--- config.mk ---
export PLATFORM = asap7
export DESIGN_NAME = nn_sequencer
export DESIGN_NICKNAME = d
export VERILOG_FILES = /design/src/rtl/nn_sequencer.sv
export SDC_FILE = /design/constraint.sdc
export NUM_CORES = 1
export LEC_CHECK = 0
export BUFFER_PORTS_ARGS = -buffer_cell BUFx2_ASAP7_75t_R
export CORE_UTILIZATION = 58
export CORNER = BC
export CTS_CLUSTER_DIAMETER = 15
export DETAILED_ROUTE_END_ITERATION = 8
export MAX_ROUTING_LAYER = M5
export PLACE_DENSITY = 0.83
export SLEW_MARGIN = 20
export SYNTH_ARGS = -nofsm -noshare
export SYNTH_HDL_FRONTEND = slang
export SYNTH_SLANG_ARGS = --single-unit
--- constraint.sdc ---
# times in ps, capacitances in fF
create_clock -name clk -period 380 [get_ports clk]
set_input_delay 38 -clock clk [delete_from_list [all_inputs] [get_ports clk]]
set_output_delay 38 -clock clk [all_outputs]
set_load 1 [all_outputs]
--- src/rtl/nn_sequencer.sv ---
// nn_sequencer: fetches MAC-array instructions and drives MAC, W, XY and serializer controls.
// Define SEQ_PERF_CNT_EN to add the perf_cycles / perf_stalls counters.
module nn_sequencer #(
  parameter int NU_COUNT   = 8,
  parameter int INST_DEPTH = 8,
  parameter int XY_DEPTH   = 10,
  parameter int W_DEPTH    = 10,
  parameter int LEN_W      = 8
) (
  input  logic                  clk,
  input  logic                  reset,
  input  logic                  start,
  output logic                  busy,
  output logic                  done,
  output logic                  err,
  output logic [INST_DEPTH-1:0] inst_addr,
  input  logic [31:0]           inst_data,
  output logic [NU_COUNT-1:0]   mac_reg_enable,
  output logic                  mac_acc_loopback,
  output logic                  mac_acc_update,
  output logic                  serializer_update,
  output logic [XY_DEPTH-1:0]   xy_read_addr,
  output logic [W_DEPTH-1:0]    w_read_addr,
  output logic [XY_DEPTH-1:0]   xy_write_addr,
  output logic                  xy_write_enable
`ifdef SEQ_PERF_CNT_EN
  ,
  output logic [31:0]           perf_cycles,
  output logic [31:0]           perf_stalls
`endif
);

  // state | meaning
  // IDLE  | out of reset, waiting for start
  // FETCH | inst_addr=pc; instruction word arrives next cycle
  // EXEC  | decode, run beats or stall on the write-back drain
  // DONE  | halted or errored; start restarts at pc=0
  typedef enum logic [1:0] {S_IDLE, S_FETCH, S_EXEC, S_DONE} state_t;

  localparam logic [3:0] OP_NOP     = 4'd0;
  localparam logic [3:0] OP_MATMUL  = 4'd1;
  localparam logic [3:0] OP_ACCMOV  = 4'd2;
  localparam logic [3:0] OP_LOADMAC = 4'd3;
  localparam logic [3:0] OP_LOOP    = 4'd4;
  localparam logic [3:0] OP_ENDLOOP = 4'd5;
  localparam logic [3:0] OP_HALT    = 4'd6;
  localparam int WC_W = LEN_W + 1;

  state_t                state, state_nxt;
  logic [INST_DEPTH-1:0] pc, lstart;
  logic [LEN_W-1:0]      beat, lcnt;
  logic                  lactive;
  logic [WC_W-1:0]       wcnt;
  logic [XY_DEPTH-1:0]   waddr;

  logic [3:0]       op;
  logic [9:0]       fa, fb;
  logic [LEN_W-1:0] fc;
  logic start_acc, drain_busy, lmac_ok;
  logic exec_done, exec_err, stall, halt_go;

  assign op         = inst_data[31:28];
  assign fa         = inst_data[27:18];
  assign fb         = inst_data[17:8];
  assign fc         = inst_data[LEN_W-1:0];
  assign start_acc  = start && (state == S_IDLE || state == S_DONE);
  assign drain_busy = (wcnt != '0);
  assign lmac_ok    = int'(fb) < NU_COUNT;

  // Instruction outcome for the current EXEC cycle.
  always_comb begin
    exec_done = 1'b0;
    exec_err  = 1'b0;
    stall     = 1'b0;
    halt_go   = 1'b0;
    if (state == S_EXEC) begin
      case (op)
        OP_NOP:     exec_done = 1'b1;
        OP_MATMUL:  exec_done = (beat == fc);
        OP_ACCMOV:  begin stall = drain_busy; exec_done = !drain_busy; end
        OP_LOADMAC: begin exec_err = !lmac_ok; exec_done = lmac_ok; end
        OP_LOOP:    begin exec_err = lactive; exec_done = !lactive; end
        OP_ENDLOOP: begin exec_err = !lactive; exec_done = lactive; end
        OP_HALT:    begin stall = drain_busy; halt_go = !drain_busy; end
        default:    exec_err = 1'b1;
      endcase
    end
  end

  always_ff @(posedge clk or negedge reset) begin
    if (!reset) state <= S_IDLE;
    else        state <= state_nxt;
  end

  always_comb begin
    state_nxt = state;
    case (state)
      S_IDLE, S_DONE: if (start) state_nxt = S_FETCH;
      S_FETCH:        state_nxt = S_EXEC;
      S_EXEC: begin
        if (exec_err || halt_go) state_nxt = S_DONE;
        else if (exec_done)      state_nxt = S_FETCH;
      end
      default:        state_nxt = S_IDLE;
    endcase
  end

  // inst_addr is held through EXEC so a synchronous memory keeps presenting the word.
  always_comb begin
    busy              = (state == S_FETCH) || (state == S_EXEC);
    done              = (state == S_DONE);
    inst_addr         = ((state == S_FETCH) || (state == S_EXEC)) ? pc : '0;
    mac_reg_enable    = '0;
    mac_acc_loopback  = 1'b0;
    mac_acc_update    = 1'b0;
    serializer_update = 1'b0;
    xy_read_addr      = '0;
    w_read_addr       = '0;
    xy_write_enable   = drain_busy;
    xy_write_addr     = drain_busy ? waddr : '0;
    if (state == S_EXEC) begin
      case (op)
        OP_MATMUL: begin
          mac_acc_update   = 1'b1;
          mac_acc_loopback = (beat != '0);
          xy_read_addr     = XY_DEPTH'(fa) + XY_DEPTH'(beat);
          w_read_addr      = W_DEPTH'(fb) + W_DEPTH'(beat);
        end
        OP_ACCMOV: serializer_update = !drain_busy;
        OP_LOADMAC: begin
          if (lmac_ok) begin
            xy_read_addr = XY_DEPTH'(fa);
            for (int i = 0; i < NU_COUNT; i++) mac_reg_enable[i] = (int'(fb) == i);
          end
        end
        default: ;
      endcase
    end
  end

  // The write-back drain runs independently of the FSM; only reset discards it.
  always_ff @(posedge clk or negedge reset) begin
    if (!reset) begin
      pc      <= '0;
      lstart  <= '0;
      beat    <= '0;
      lcnt    <= '0;
      lactive <= 1'b0;
      wcnt    <= '0;
      waddr   <= '0;
      err     <= 1'b0;
    end else begin
      if (drain_busy) begin
        wcnt  <= wcnt - WC_W'(1);
        waddr <= waddr + XY_DEPTH'(1);
      end
      if (start_acc) begin
        pc      <= '0;
        lstart  <= '0;
        beat    <= '0;
        lcnt    <= '0;
        lactive <= 1'b0;
        err     <= 1'b0;
      end else if (state == S_EXEC) begin
        if (exec_err) err <= 1'b1;
        if (exec_done) begin
          beat <= '0;
          pc   <= pc + INST_DEPTH'(1);
          case (op)
            OP_ACCMOV: begin
              wcnt  <= WC_W'(fc) + WC_W'(1);
              waddr <= XY_DEPTH'(fa);
            end
            OP_LOOP: begin
              lstart  <= pc + INST_DEPTH'(1);
              lcnt    <= fc;
              lactive <= 1'b1;
            end
            OP_ENDLOOP: begin
              if (lcnt != '0) begin
                lcnt <= lcnt - LEN_W'(1);
                pc   <= lstart;
              end else begin
                lactive <= 1'b0;
              end
            end
            default: ;
          endcase
        end else if (op == OP_MATMUL) begin
          beat <= beat + LEN_W'(1);
        end
      end
    end
  end

`ifdef SEQ_PERF_CNT_EN
  always_ff @(posedge clk or negedge reset) begin
    if (!reset) begin
      perf_cycles <= '0;
      perf_stalls <= '0;
    end else if (start_acc) begin
      perf_cycles <= '0;
      perf_stalls <= '0;
    end else begin
      if (busy && perf_cycles != '1)  perf_cycles <= perf_cycles + 32'd1;
      if (stall && perf_stalls != '1) perf_stalls <= perf_stalls + 32'd1;
    end
  end
`endif

endmodule

==> run_results.csv <==
group,metric,value,unit
drt,drc_errors,0,
yosys,synth_area,69.4,um2
yosys,synth.avg_cell_area,0.127,um2
yosys,synthAdderAreaFrac,3.80,%
power_and_ir_drop,power.density,9290,nW/um2
yosys,synth.distinct_cells,41,
power_and_ir_drop,p_sw_share,43.4,%
setup_path,crit_fanout,19,
setup_path,worstPathCellList,"INVx1, OR5x1, OR2x2, INVx1, AND4x1, OR3x1, BUFx2",
global_route,grt_pass1_vias,5139,
power_and_ir_drop,p_leak,47.7,nW
drt,routedWlPerCell,1.97,um
timing,timing.fmax,2780,MHz
setup_path,cp-start-kind,"register",
setup_path,crit_end,"xy_read_addr[7]",
clocking,cts_setup_buffers,0,
setup_path,slowest_stage,"INVx1",
setup_path,cp.arrival,321,ps
global_route,grt_max_degree,56,
run_status,run_status,"finished clean",
power_and_ir_drop,seqPwrFrac,35.6,%
clocking,holdBufCountCts,0,
clocking,ctsResizeCount,0,
drt,wl_m2,524,um
timing,fin_crit_sh,94.6,%
global_route,grt_usage,14.3,%
global_route,grt_overflow,0,
timing,period_minus_slack,359,ps
place,dp_hpwl,1.17,mm
drt,drtIter0Drc,108,
place,gp_congestion,0.651,
global_route,grt_pass1_wl,2.41,mm
timing,report.final.hold_viol_count,0,
timing,tns,0,ps
floorplanning,die_area,167,um2
yosys,synth_top_area_share,30.0,%
clocking,clockBufferDepth,2,
layout,drive_gt1_share,35.0,%
drt,wl_m3,740,um
floorplanning,placementRows,40,
timing,slew_headroom,43.3,%
yosys,syn-instance-count,546,
flow_run,maxCapViolCount,0,
min_path,worstHoldStart,"inst_data[26]",
yosys,yosysTopAreaCell,"DFFASRHQNx1",
setup_path,end_kind,"primary output",
drt,dr.pass1.iters,4,
power_and_ir_drop,combPwrFrac,49.3,%
layout,final_nets,711,
setup_path,cp_top_family,"simple AND/OR/NAND/NOR gates",
setup_path,worstPathRequired,342,ps
floorplanning,start_util,58.9,%
setup_path,regToRegSetupSlack,51,ps
layout,syn_to_final_growth,15.3,%
setup_path,crit_path_frequent_cell,"INVx1",
setup_path,timing.rr.end,"lcnt[0]",
drt,via_per_inst,7.19,
timing,rsz0062_at_grt,"no",
clocking,htreeDepth,2,
floorplanning,pin_count,88,
drt,wl,1.49,mm
layout,n_antenna_cell,0,
floorplanning,die_height,12.9,um
drt,m4_length,171,um
power_and_ir_drop,power_switching,323,uW
yosys,synth-xor-area-share,10.9,%
floorplanning,die_w,12.9,um
clocking,numCtsBuffers,5,
timing,worst_pin_slew,181,ps
setup_path,crit_type,"reg -> out",
setup_path,crit_start,"state[0]",
setup_path,cp.buffers_inverters,3,
yosys,synthSimpleGateAreaFrac,27.6,%
setup_path,reg2reg_from,"wcnt[1]",
power_and_ir_drop,max-vdd-ir-drop,5.39,mV
clocking,cts_root_buffer,"BUFx4",
yosys,synth_seq_cells,55,
clocking,clock_latency,46,ps
power_and_ir_drop,clkPwrFrac,15.1,%
min_path,hold_path_class,"in -> reg",
timing,slew_viol_final,0,
timing,holdWs,6.93,ps
clocking,cts.sinks,55,
floorplanning,core-area,118,um2
drt,num_vias,5428,
yosys,yosys_warnings,1,
timing,fin_skew,4.23,ps
drt,antenna_left,0,
yosys,synth_comb_area_leader,"simple AND/OR/NAND/NOR gates",
timing,setup_viol,0,
place,port_buffers,87,
yosys,synth-seq-area-share,30.0,%
clocking,clkTransAtPathRegs,25,ps
setup_path,cp_num_cells,7,
clocking,cts_tree,"built",
setup_path,reg2reg_depth,8,
yosys,synth_compound_area_share,21.1,%
yosys,yosys-top-cells-area,"DFFASRHQNx1, AO21x1, XNOR2x2",
power_and_ir_drop,internal-power,421,uW
setup_path,critPathMaxStageDelay,60,ps
registers in the layout, summed over array words and instances, names as in the netlist:
signal,cells
state,2
lcnt,8
wcnt,9
pc,8
beat,8
lactive,1
lstart,8
err,1
waddr,10
Yosys cell counts, drive strengths merged:
cell type   n
DFFASRHQN  55
AOI211      2
BUF        27
NAND2      42
INV        56
AO221      10
OR3        21
AND2       29
FA          2
OR5         5
AO32        6
OR2        14
AO21       50
OA21       13
NOR3        1
AOI221      3
NOR2       40
XNOR2      27
AND4        6
AOI21      12
TIEHI       1
AOI22       1
XOR2       20
MAJ        17
OR4         6
OA22        1
NAND3       1
OAI22       3
AND3       39
OA211       8
OAI21      19
AO22        4
AND5        5
routing by layer:
metal | up-vias | GRT usage, % | part of all wire [%]
M7 | - | - | 0
M3 | 378 | 22.1 | 50
M1 | 2072 | - | -
M6 | 0 | - | 0
M4 | 70 | 2.56 | 11
M5 | 0 | 3.16 | 3.6
M2 | 2908 | 25.9 | 35
area by class of cell:
class | count | area (um2)
well taps | 80 | 2.33
multi-input cells | 407 | 44.0
flip-flops and latches | 55 | 20.8
fillers | 641 | 37.8
clock inverters | 2 | 0.394
tie cells | 55 | 2.41
clock buffers | 6 | 0.583
repair buffers | 94 | 6.95
inverters | 56 | 2.51
placed cells by master, fill, tap and decap left out, types with 2 or more instances in the layout:
cell          n
BUFx2        88
DFFASRHQNx1  55
TIEHIx1      55
INVx1        53
AO21x1       50
NAND2x1      42
NOR2x1       40
AND3x1       38
AND2x2       29
XNOR2x2      26
OR3x1        21
XOR2x2       20
OAI21x1      19
MAJx2        17
OA21x2       13
OR2x2        13
AOI21x1      12
AO221x1      10
OA211x2       8
BUFx3         7
AO32x1        6
OR4x1         6
OR5x1         5
AND4x1        5
BUFx4         5
AO22x1        4
AND5x1        4
OAI22x1       3
AOI221x1      3
INVx3         2
INVx2         2
AOI211x1      2
FAx1          2
logic make-up after synthesis:
family          after synthesis
other cells                   1
buf+inv                      83
flops                        55
compound gates              132
simple gates                209
xor+xnor                     47
fa+ha+maj                    19
worst min path at each step:
stage                            to  slack [ps]  depth (start not counted)
after CTS                  waddr[8]           7                          2
final                      waddr[8]           7                          2
after global placement    lstart[1]          37                          1
after detailed placement  lstart[4]          38                          1
after floorplan             beat[0]          21                          0
after global routing       waddr[8]           7                          2
power by group through the flow:
stage | logic (mW) | registers [mW] | clock network [mW]
6_report | 0.367 | 0.265 | 0.113
5_1_grt | 0.384 | 0.268 | 0.120
4_1_cts | 0.366 | 0.264 | 0.115
3_5_place_dp | 0.365 | 0.269 | 0
3_3_place_gp | 0.359 | 0.268 | 0
2_1_floorplan | 0.314 | 0.259 | 0
metrics by stage:
stage          instances  setup slack [ps]  power [mW]  instance area (um2)  utilization (%)
5_1_grt              755              12.8       0.771                 80.0             67.9
3_3_place_gp         747              62.2       0.628                 79.1             67.1
3_5_place_dp         747              57.2       0.634                 79.1             67.1
4_1_cts              755              23.9       0.745                 80.0             67.9
6_report             755              20.7       0.744                 80.0             67.9
2_1_floorplan        600              83.8       0.573                 71.8                -
Power figures use the tool's default switching activity.
